==> config.mk <==
export PLATFORM = asap7
export DESIGN_NAME = mult_control
export DESIGN_NICKNAME = d
export VERILOG_FILES = /design/src/rtl/mult_control.sv
export SDC_FILE = /design/constraint.sdc
export NUM_CORES = 1
export LEC_CHECK = 0
export ABC_AREA = 0
export BUFFER_PORTS_ARGS = -buffer_cell BUFx2_ASAP7_75t_R
export CORE_AREA = 3 3 7.1 7.3
export CORNER = TC
export CTS_CLUSTER_SIZE = 12
export DETAILED_ROUTE_END_ITERATION = 16
export DIE_AREA = 0 0 10.1 10.3
export SLEW_MARGIN = 20
export SYNTH_ARGS = -nofsm -noshare
export SYNTH_HDL_FRONTEND = slang
export SYNTH_SLANG_ARGS = --single-unit
export TNS_END_PERCENT = 5
==> constraint.sdc <==
# times in ps, capacitances in fF
create_clock -name Clk -period 290 [get_ports Clk]
set_clock_uncertainty 20 [all_clocks]
set_input_delay 29 -clock Clk [delete_from_list [all_inputs] [get_ports Clk]]
set_output_delay 29 -clock Clk [all_outputs]
set_load 5 [all_outputs]
==> src/rtl/mult_control.sv <==
// Control FSM for the shift-add signed multiplier: clear/load, per-bit add/sub, shift, done.
// Optional build macro MULT_SKIP_ZERO_EN folds the shift into the ADD cycle when M=0.
module mult_control #(
  parameter int unsigned WIDTH = 8
) (
  input  logic Clk,
  input  logic Reset,
  input  logic Run,
  input  logic ClearA_LoadB,
  input  logic M,
  output logic clr_ld,
  output logic clear_xa,
  output logic add,
  output logic sub,
  output logic shift,
  output logic busy,
  output logic done
);

  localparam int unsigned CntW = (WIDTH > 1) ? $clog2(WIDTH) : 1;
  localparam logic [CntW-1:0] CntLast = CntW'(WIDTH - 1);

  typedef enum logic [2:0] {
    StIdle,
    StLoad,
    StClr,
    StAdd,
    StShift,
    StHold
  } state_e;

  state_e          state_q, state_d;
  logic [CntW-1:0] cnt_q, cnt_d;
  logic            last_bit;

  assign last_bit = (cnt_q == CntLast);

  always_ff @(posedge Clk or posedge Reset) begin
    if (Reset) begin
      state_q <= StIdle;
      cnt_q   <= '0;
    end else begin
      state_q <= state_d;
      cnt_q   <= cnt_d;
    end
  end

  always_comb begin
    state_d = state_q;
    cnt_d   = cnt_q;
    unique case (state_q)
      StIdle: begin
        // Run wins over ClearA_LoadB when both are high
        if (Run) begin
          state_d = StClr;
        end else if (ClearA_LoadB) begin
          state_d = StLoad;
        end
      end
      StLoad: state_d = StIdle;
      StClr: begin
        cnt_d   = '0;
        state_d = StAdd;
      end
      StAdd: begin
`ifdef MULT_SKIP_ZERO_EN
        if (!M) begin
          if (last_bit) begin
            state_d = StHold;
          end else begin
            cnt_d   = cnt_q + 1'b1;
            state_d = StAdd;
          end
        end else begin
          state_d = StShift;
        end
`else
        state_d = StShift;
`endif
      end
      StShift: begin
        if (last_bit) begin
          state_d = StHold;
        end else begin
          cnt_d   = cnt_q + 1'b1;
          state_d = StAdd;
        end
      end
      // Wait for Run to drop so a held Run cannot retrigger
      StHold: begin
        if (!Run) begin
          state_d = StIdle;
        end
      end
      default: state_d = StIdle;
    endcase
  end

  always_comb begin
    clr_ld   = 1'b0;
    clear_xa = 1'b0;
    add      = 1'b0;
    sub      = 1'b0;
    shift    = 1'b0;
    busy     = 1'b0;
    done     = 1'b0;
    unique case (state_q)
      StIdle: ;
      StLoad: clr_ld = 1'b1;
      StClr: begin
        clear_xa = 1'b1;
        busy     = 1'b1;
      end
      StAdd: begin
        busy = 1'b1;
        add  = M & ~last_bit;
        sub  = M & last_bit;
`ifdef MULT_SKIP_ZERO_EN
        shift = ~M;
`endif
      end
      StShift: begin
        shift = 1'b1;
        busy  = 1'b1;
      end
      StHold: done = 1'b1;
      default: ;
    endcase
  end

endmodule

# Word-level counts from Yosys, hierarchy flattened
# Index checks and enable logic that the tools add are counted.
# word_totals
inputBits	5
elab_cells	34
mem_bits_rw	0
latch_bits	0
memories	0
register_bits	6
out_inout_bits	7
romBits	0
# classes
n_mul	0
n_lt_le_gt_ge	0
addsub	1
reduce_logical	5
bitwise	3
div	0
shifts	0
n_eq_ne	9
mux	14
# op_table
cell	count
two-way mux 3 bit	5
one-hot mux 3 bit (5 select lines)	1
== test 3 bit, second input constant	3
two-way mux 1 bit	7
== test 3 x 2 -> 1 bit, second input constant	2
one-hot mux 3 bit (2 select lines)	1
inequality test 2 bit, second input constant	2
AND reduction 2 bit	2
adder 3 x 1 -> 3 bit, second input constant	1
== test 3 x 1 -> 1 bit, second input constant	1
zero test 3 bit	1
inequality test 3 bit, second input constant	1
OR reduction 3 bit	1
bitwise AND 1 bit	2
nonzero test 2 bit	1
inverter 1 bit	1

# Depth between registers and ports, before layout
# Gate-level depths: netlist (run 1).
# depth
ltp_word	4
depth_mapped	5
ltp_nobuf	4

# Worst setup path before layout (run 1)
# Ideal clock, no wire load.
# synth_path
path_kind	register to output
from	register cnt_q[0]
to	output sub
arrival_ps	178.6
stages_incl_launch_ff	4
required_ps	241.0
setup_slack_ps	62.4
path_buffers	0
cell_sequence	DFFASRHQNx1 OR3x2 INVx1 AND4x1
# synth_between
elab_chain_cells	3
# synth_rtl
item	line_no	rtl
from (decl)	33	logic [CntW-1:0] cnt_q, cnt_d;
from (signal assigned)	44	cnt_q <= cnt_d;
== test 3 bit	36	assign last_bit = (cnt_q == CntLast);
bitwise AND 1 bit	117	sub = M & last_bit;
two-way mux 1 bit	107	unique case (state_q)
to (decl)	14	output logic sub,
# Every way passes these cells.

# Final worst setup path (run 1)
# Ends and elaborated chain as after synthesis.

==> results.yml, run 1 <==
timing:
  worstMarginPinSlew_ps: 62.7
  worst_slack_ps: 4.89
  fmax_ghz: 3.51
  setup_viol: 0
  slew_viol_final: 0
  hold_ws_ps: 16.0
  max-slew-margin-rel_pct: 80.4
  fin_crit_ps: 285
  rsz0062_at_grt: "no"
  tns_ps: 0
  min_period_over_period_pct: 98.3
  hold_viol_final: 0
logic_synthesis:
  synth.area.top_cells: "DFFASRHQNx1 (41%), AND3x1 (9.5%), OA21x2 (7.4%)"
  synthFlopType: "DFFASRHQNx1"
  synth_common_cells: "AND3x1 (6), DFFASRHQNx1 (6), INVx1 (4), OA21x2 (4), AO21x1 (3)"
  synth.avg_cell_area_um2: 0.137
  ys_warn_count: 1
  synth_top_area_share_pct: 41.4
  synth.distinct_cells: 19
  syn_inst: 40
  syn-cell-area_um2: 5.50
  ys_ff_latch: 6
  async_flop_share_pct: 100
  yosysSeqAreaShare_pct: 41.4
  yosys.area.top_type: "DFFASRHQNx1"
die:
  initial_core_util_pct: 33.5
  die_h_um: 10.3
  pin_count: 12
  die_x_um: 10.1
  die-area_um2: 104
  core_um2: 16.4
  num_rows: 15
place:
  place_inst: 84
  gp_congestion: 0.491
  pre_cts_ws_ps: 43.5
  io_buffer_count: 11
  placed_area_um2: 7.16
  dp_hpwl_um: 103
route:
  vias: 435
  dr.pass1.iters: 4
  wl_m2_um: 41
  drtIter0Drc: 12
  route.m4.wl_um: 26
  wl_um: 126
  ant_nets: 0
  wire_per_inst_um: 1.42
  viasPerCell: 4.89
  wl_m3_um: 46
  drc_errors: 0
worst_setup_path:
  cp_num_buf_inv: 2
  required_ps: 241
  cpMaxStageDelayCell: "DFFASRHQNx1"
  cpLargestDelayFamily: "simple AND/OR/NAND/NOR gates"
  cp-end-kind: "output port"
  crit_path_max_incr_delay_ps: 74
  arrival_ps: 236
  cp_max_fo: 5
  crit_type: "reg -> out"
  crit_path_start_kind: "flip-flop"
  crit_chain: "OR3x2, INVx1, AND4x1, BUFx2"
power_and_ir_drop:
  pwr-share-clk_pct: 12.5
  combinationalPowerShare_pct: 56.6
  power.leakage_nw: 5.08
  irDropWorstVdd_mv: 4.06
  cellPowerDensity_nw_per_um2: 20500
  p_switching_uw: 70.4
  p_int_uw: 83.9
  total_power_uw: 154
  seqPwrFrac_pct: 30.9
  switching_share_pct: 45.6
layout:
  final_area_um2: 7.54
  final_cells: 89
  fin_util_pct: 46.0
  area_growth_pct: 37.1
  drive_above_1_share_pct: 49.2
  antenna-diode-count: 0
  num-nets-final: 66
clock_network:
  htree_levels: 1
  numCtsBuffers: 3
  numClockSinks: 6
  cts_setup_buffers: 0
  tritoncts: "built"
  cts.path.max_buffers: 2
  clkTransAtPathRegs_ps: 13
  insertion_delay_ps: 36
  root_buffer: "BUFx2"
hold_path:
  hp-class: "in -> async"
global_routing:
  gr-total-overflow: 0
  grt_pass1_wl_um: 197
  grtUsageTotal_pct: 1.58
  grt_max_degree: 8
  grt_pass1_vias: 412
outcome:
  outcome: "complete, no violations"
run:
  drv_cap: 0
==> flip-flops by register name, summed over array words and instances, names as in the netlist <==
signal	flops
state_q	3
cnt_q	3
==> routing by layer <==
layer	track usage [%]	part of all wire, %
M4	1.57	21
M6	0	0
M3	2.18	37
M5	1.52	9.5
M7	0	0
M2	2.79	33
==> worst min-delay path, stage by stage <==
cell	delay [ps]
BUFx2	15
BUFx2	17
BUFx2	17
INVx1	23
==> cell type report <==
class | count | area, µm²
fillers | 94 | 8.86
multi-input cells | 25 | 2.64
flip-flops and latches | 6 | 2.27
repair buffers | 13 | 0.948
well taps | 30 | 0.875
inverters | 6 | 0.321
tie cells | 6 | 0.262
clock buffers | 3 | 0.219
==> power groups by stage <==
stage | logic, mW | registers [mW] | clock network (mW)
floorplan | 0.0765 | 0.0462 | 0
global placement | 0.0878 | 0.0483 | 0
detailed placement | 0.0873 | 0.0482 | 0
CTS | 0.0880 | 0.0478 | 0.0193
global route | 0.0917 | 0.0488 | 0.0202
finish | 0.0874 | 0.0477 | 0.0193
==> worst paths after layout <==
check	from	to	slack [ps]	depth (start not counted)
worst max-delay path	cnt_q[0]$_DFFE_PP0P_	sub	5	4
worst min-delay path	Reset	cnt_q[2]$_DFFE_PP0P_	16	4
worst max register to register	state_q[2]$_DFFE_PP0P_	cnt_q[0]$_DFFE_PP0P_	73	4
worst min register to register	cnt_q[2]$_DFFE_PP0P_	cnt_q[2]$_DFFE_PP0P_	45	1
max in group asynchronous	Reset	state_q[2]$_DFFE_PP0P_	220	4
min in group Clk	Run	state_q[0]$_DFFE_PP0P_	20	3
==> cells by family (layout without fill, tap and decap cells) <==
group | count (synthesis) | count (layout) | synth area share (%)
simple gates | 12 | 12 | 20.4
other cells | 1 | 6 | 0.796
compound gates | 12 | 12 | 24.4
flops | 6 | 6 | 41.4
xor+xnor | 1 | 1 | 2.92
buf+inv | 8 | 22 | 10.1
==> placed cells by master (no fill, tap or decap), drive strengths merged <==
cell,count
OR2,1
BUF,16
OA21,4
INV,6
OR5,1
AO21,5
DFFASRHQN,6
AND2,1
AND3,6
OR3,1
TIEHI,6
AOI211,2
AND4,2
AOI21,1
XOR2,1
==> what timing repair did <==
action,CTS,global route
resized for setup,0,1
hold buffers,2,0
endpoints found under the hold margin,6,0
endpoints found under the setup margin,0,2
No activity file was read; power rests on OpenSTA's default activity.
==> run 2: changes to the inputs <==
--- a/config.mk
+++ b/config.mk
@@ -12,6 +12,7 @@
 export CTS_CLUSTER_SIZE = 12
 export DETAILED_ROUTE_END_ITERATION = 16
 export DIE_AREA = 0 0 10.1 10.3
+export SETUP_SLACK_MARGIN = 5.0
 export SLEW_MARGIN = 20
 export SYNTH_ARGS = -nofsm -noshare
 export SYNTH_HDL_FRONTEND = slang
==> constraint.sdc (replaced) <==
# times in ps, capacitances in fF
create_clock -name Clk -period 347 [get_ports Clk]
set_clock_uncertainty 20 [all_clocks]
set_input_delay 34.7 -clock Clk [delete_from_list [all_inputs] [get_ports Clk]]
set_output_delay 34.7 -clock Clk [all_outputs]
set_load 5 [all_outputs]
==> results.yml, run 2 (synthesis results as in run 1) <==
layout:
  antenna-diode-count: 0
  final_cells: 88
  num-nets-final: 65
  layout_common_cells: "BUFx2 (15), AND3x1 (6), DFFASRHQNx1 (6), TIEHIx1 (6)"
  fin_util_pct: 45.4
  reg.largest.list: "cnt_q: 3 flops, state_q: 3 flops"
  drive_above_1_share_pct: 46.6
  area_growth_pct: 35.5
  final_common_cell: "BUFx2"
worst_setup_path:
  required_ps: 292
  cp_max_fo: 7
  cp-end-kind: "output port"
  crit_path_start_kind: "flip-flop"
  crit_type: "reg -> out"
  arrival_ps: 237
route:
  ant_nets: 0
  route.m4.wl_um: 26
  dr.pass1.iters: 2
  wire_per_inst_um: 1.42
  viasPerCell: 4.70
  wl_m3_um: 43
  drtIter0Drc: 10
  wl_m2_um: 43
  wl_um: 125
  drc_errors: 0
  vias: 414
timing:
  worstMarginPinSlew_ps: 62.3
  rsz0062_at_grt: "no"
  hold_viol_final: 0
  tns_ps: 0
  fin_crit_ps: 292
  fmax_ghz: 3.43
  min_period_over_period_pct: 84.1
  max-slew-margin-rel_pct: 80.5
  slew_viol_final: 0
  setup_viol: 0
  worst_slack_ps: 55.3
clock_network:
  insertion_delay_ps: 36
  root_buffer: "BUFx2"
  tritoncts: "built"
  clkTransAtPathRegs_ps: 13
  numClockSinks: 6
  cts.path.max_buffers: 2
  numCtsBuffers: 3
  htree_levels: 1
global_routing:
  grt_pass1_wl_um: 192
  grt_pass1_vias: 393
  grtUsageTotal_pct: 1.59
  grt_max_degree: 8
  gr-total-overflow: 0
place:
  place_inst: 84
  io_buffer_count: 11
  gp_congestion: 0.491
  pre_cts_ws_ps: 95.2
  dp_hpwl_um: 103
outcome:
  outcome: "complete, no violations"
power_and_ir_drop:
  switching_share_pct: 45.6
  p_int_uw: 69.7
  pwr-share-clk_pct: 12.5
  power.leakage_nw: 4.97
  p_switching_uw: 58.4
  cellPowerDensity_nw_per_um2: 17200
  total_power_uw: 128
  combinationalPowerShare_pct: 56.5
  seqPwrFrac_pct: 31.0
  irDropWorstVdd_mv: 3.14
die:
  core_um2: 16.4
  initial_core_util_pct: 33.5
  die_x_um: 10.1
  num_rows: 15
  pin_count: 12
  die_h_um: 10.3
  die-area_um2: 104
hold_path:
  hp-class: "in -> async"
run:
  drv_cap: 0
run 2: cell count changes in the layout (fill, tap and decap cells not counted):
cell | previous run | this run
AND3x1 | 5 | 6
AND3x2 | 1 | 0
BUFx2 | 16 | 15
run 2: layer usage:
metal / up-vias / GRT usage [%] / part of all wire [%]
M1: 169 / - / -
M4: 8 / 1.69 / 21
M5: 0 / 1.79 / 10
M6: 0 / 0 / 0
M2: 214 / 2.72 / 34
M3: 23 / 1.99 / 34
M7: - / 0 / 0
run 2: path summary, 6_finish.rpt:
kind	startpoint	end	slack, ps	cells after the start
worst max-delay path	state_q[2]$_DFFE_PP0P_	busy	55	4
worst min-delay path	Reset	state_q[0]$_DFFE_PP0P_	5	3
worst max register to register	state_q[2]$_DFFE_PP0P_	cnt_q[0]$_DFFE_PP0P_	119	4
worst min register to register	cnt_q[2]$_DFFE_PP0P_	cnt_q[2]$_DFFE_PP0P_	45	1
max in group asynchronous	Reset	cnt_q[1]$_DFFE_PP0P_	289	3
min in group Clk	Run	state_q[0]$_DFFE_PP0P_	25	3
run 2: critical path, cell delays in order (launching register included):
cell and delay (ps):
DFFASRHQNx1 81, INVx4 17, AND3x1 45, OR2x2 29, BUFx2 27
run 2: timing repair:
item | CTS | global route
endpoints found under the hold margin | 6 | 0
hold buffers | 1 | 0
gates resized for setup | 0 | 0
setup buffers | 0 | 0
run 2: final cells by class:
class,instances,area [µm²]
Sequential cell,6,2.27
Tie cell,6,0.262
Tap cell,30,0.875
Inverter,6,0.321
Multi-Input combinational cell,25,2.62
Clock buffer,3,0.219
Fill cell,93,8.95
Timing Repair Buffer,12,0.875
run 2: power by group through the flow:
stage	sequential (mW)	clock, mW	combinational, mW
after floorplan	0.0386	0	0.0640
after global placement	0.0403	0	0.0734
after detailed placement	0.0403	0	0.0729
after CTS	0.0399	0.0165	0.0733
after global routing	0.0408	0.0174	0.0758
final	0.0397	0.0160	0.0724
run 2: per-stage QoR:
step,cell area (µm²),hold WS [ps]
6_report,7.45,4.70
3_5_place_dp,7.16,27.1
4_1_cts,7.45,4.48
3_3_place_gp,7.16,27.1
5_1_grt,7.45,4.52
2_1_floorplan,5.72,6.25
==> run 3: changes to the inputs <==
--- a/config.mk
+++ b/config.mk
@@ -5,13 +5,14 @@
 export SDC_FILE = /design/constraint.sdc
 export NUM_CORES = 1
 export LEC_CHECK = 0
-export ABC_AREA = 0
+export ABC_AREA = 1
 export BUFFER_PORTS_ARGS = -buffer_cell BUFx2_ASAP7_75t_R
 export CORE_AREA = 3 3 7.1 7.3
 export CORNER = TC
 export CTS_CLUSTER_SIZE = 12
 export DETAILED_ROUTE_END_ITERATION = 16
 export DIE_AREA = 0 0 10.1 10.3
+export PLACE_DENSITY = 0.72
 export SETUP_SLACK_MARGIN = 5.0
 export SLEW_MARGIN = 20
 export SYNTH_ARGS = -nofsm -noshare
==> constraint.sdc (replaced) <==
# times in ps, capacitances in fF
create_clock -name Clk -period 301 [get_ports Clk]
set_clock_uncertainty 20 [all_clocks]
set_input_delay 30.1 -clock Clk [delete_from_list [all_inputs] [get_ports Clk]]
set_output_delay 30.1 -clock Clk [all_outputs]
set_load 5 [all_outputs]
==> results.yml, run 3 <==
timing:
  hold_viol_final: 1
  tns_ps: 0
  setup_viol: 0
  fin_crit_ps: 287
  worst_slack_ps: 13.5
  worstMarginPinSlew_ps: 83.6
  rsz0062_at_grt: "no"
  fmax_ghz: 3.48
  hold_ws_ps: -0.0145
  max-slew-margin-rel_pct: 73.9
  slew_viol_final: 0
  min_period_over_period_pct: 95.5
logic_synthesis:
  async_flop_share_pct: 100
  synthFlopType: "DFFASRHQNx1"
  ys_warn_count: 1
  yosys.area.top_type: "DFFASRHQNx1"
  synth_most_common_cell: "DFFASRHQNx1"
  synth_compound_area_share_pct: 11.7
  synth.distinct_cells: 24
  synth.avg_cell_area_um2: 0.167
  yosysSeqAreaShare_pct: 29.0
  synthXorXnorAreaFrac_pct: 2.04
  syn_inst: 47
  synth_top_area_share_pct: 29.0
  synthAdderAreaFrac_pct: 0
  synth_common_cells: "DFFASRHQNx1 (6), AOI21x1 (4), NAND2x1 (4)"
  synth.area.top_cells: "DFFASRHQNx1 (29%), AND3x4 (7.8%), NAND3x2 (7.4%)"
  syn-cell-area_um2: 7.84
  synth_comb_area_leader: "simple AND/OR/NAND/NOR gates"
  synth-simple-area-share_pct: 40.1
  ys_ff_latch: 6
layout:
  multi_input_area_um2: 4.23
  drive_above_1_share_pct: 54.5
  area_growth_pct: 21.2
  regArea_um2: 2.27
  nFillCells: 96
  num-nets-final: 73
  final_common_cell: "BUFx2"
  layout_common_cells: "BUFx2 (15), DFFASRHQNx1 (6), TIEHIx1 (6)"
  antenna-diode-count: 0
  final_cells: 96
  reg.largest.list: "cnt_q: 3 flops, state_q: 3 flops"
route:
  wl_um: 123
  drc_errors: 0
  wire_per_inst_um: 1.28
  vias: 432
  drtIter0Drc: 6
  ant_nets: 0
  viasPerCell: 4.50
  dr.pass1.iters: 2
worst_setup_path:
  arrival_ps: 237
  crit_type: "reg -> out"
  cpLargestDelayFamily: "flip-flops"
  cp_max_fo: 6
  cpMaxStageDelayCell: "DFFASRHQNx1"
  cp_num_buf_inv: 2
  crit_path_max_incr_delay_ps: 90
  crit_chain: "NAND3x2, INVx4, AO21x2, BUFx2"
  cp-end-kind: "output port"
  required_ps: 251
  crit_path_start_kind: "flip-flop"
clock_network:
  clkTransAtPathRegs_ps: 12
  htree_levels: 1
  cts.path.max_buffers: 2
  root_buffer: "BUFx2"
  numClockSinks: 6
  tritoncts: "built"
  insertion_delay_ps: 35
  numCtsBuffers: 3
die:
  num_rows: 15
  pin_count: 12
  initial_core_util_pct: 47.8
  core_um2: 16.4
  die_h_um: 10.3
  die-area_um2: 104
  die_x_um: 10.1
place:
  place_inst: 92
  gp_congestion: 0.451
  io_buffer_count: 11
  pre_cts_ws_ps: 51.8
  dp_hpwl_um: 115
hold_path:
  hp-class: "in -> async"
global_routing:
  grt_pass1_wl_um: 212
  grtUsageTotal_pct: 1.62
  grt_max_degree: 9
  grt_pass1_vias: 471
  gr-total-overflow: 0
run:
  drv_cap: 0
power_and_ir_drop:
  power.leakage_nw: 6.99
  cellPowerDensity_nw_per_um2: 21000
  irDropWorstVdd_mv: 5.02
outcome:
  failed_checks: "negative hold slack"
  outcome: "finished, violations left"
-- run 3: path summary, 6_finish.rpt --
path / end / slack (ps) / from / depth (start not counted)
setup / recovery: busy / 14 / state_q[0]$_DFFE_PP0P_ / 4
hold / removal: state_q[1]$_DFFE_PP0P_ / -0.01 / Reset / 3
setup reg to reg: state_q[1]$_DFFE_PP0P_ / 85 / state_q[0]$_DFFE_PP0P_ / 3
hold reg to reg: cnt_q[2]$_DFFE_PP0P_ / 50 / cnt_q[2]$_DFFE_PP0P_ / 1
max in group asynchronous: state_q[0]$_DFFE_PP0P_ / 248 / Reset / 3
min in group Clk: state_q[0]$_DFFE_PP0P_ / 1 / ClearA_LoadB / 3
-- run 3: logic make-up after synthesis --
logic type,after synthesis
AO/OA/AOI/OAI,8
other,1
XOR/XNOR,1
AND/OR/NAND/NOR,21
flip-flops,6
buffers and inverters,10
-- run 3: report_power, final --
part	total [mW]	switching (mW)	internal, mW	leakage, nW
Clock	0.0179	0.00783	0.0101	0.205
Sequential	0.0551	0.0208	0.0343	0.931
Combinational	0.126	0.0760	0.0502	5.85
-- run 3: stage by stage --
step / total power, mW / area, µm² / util, %
3_3_place_gp: 0.183 / 9.21 / 56.2
4_1_cts: 0.202 / 9.51 / 58.0
3_5_place_dp: 0.184 / 9.21 / 56.2
2_1_floorplan: 0.183 / 8.06 / -
6_report: 0.199 / 9.51 / 58.0
5_1_grt: 0.208 / 9.51 / 58.0
-- run 3: layout make-up --
type	instances	share of cell area [%]
Multi-Input combinational cell	30	44.5
Sequential cell	6	23.9
Timing Repair Buffer	15	12.0
Tap cell	30	9.20
Inverter	6	5.37
Tie cell	6	2.76
Clock buffer	3	2.30
-- run 3: repair_timing --
item / CTS / global route
endpoints found under the hold margin: 6 / 0
hold buffers: 1 / 0
gates resized for setup: 0 / 0
setup buffers: 0 / 0
-- run 3: worst min-delay path, stage by stage --
cell,delay [ps]
BUFx2,15
BUFx2,17
INVx1,22
-- run 3: per-layer routing --
metal / GRT usage [%] / vias up / wire length, µm / part of all wire (%)
M1: - / 178 / - / -
M3: 2.78 / 16 / 56 / 46
M2: 3.02 / 234 / 43 / 35
M4: 1.53 / 4 / 18 / 15
M5: 0.722 / 0 / 5 / 4.1
M6: 0 / 0 / 0 / 0
M7: 0 / - / 0 / 0
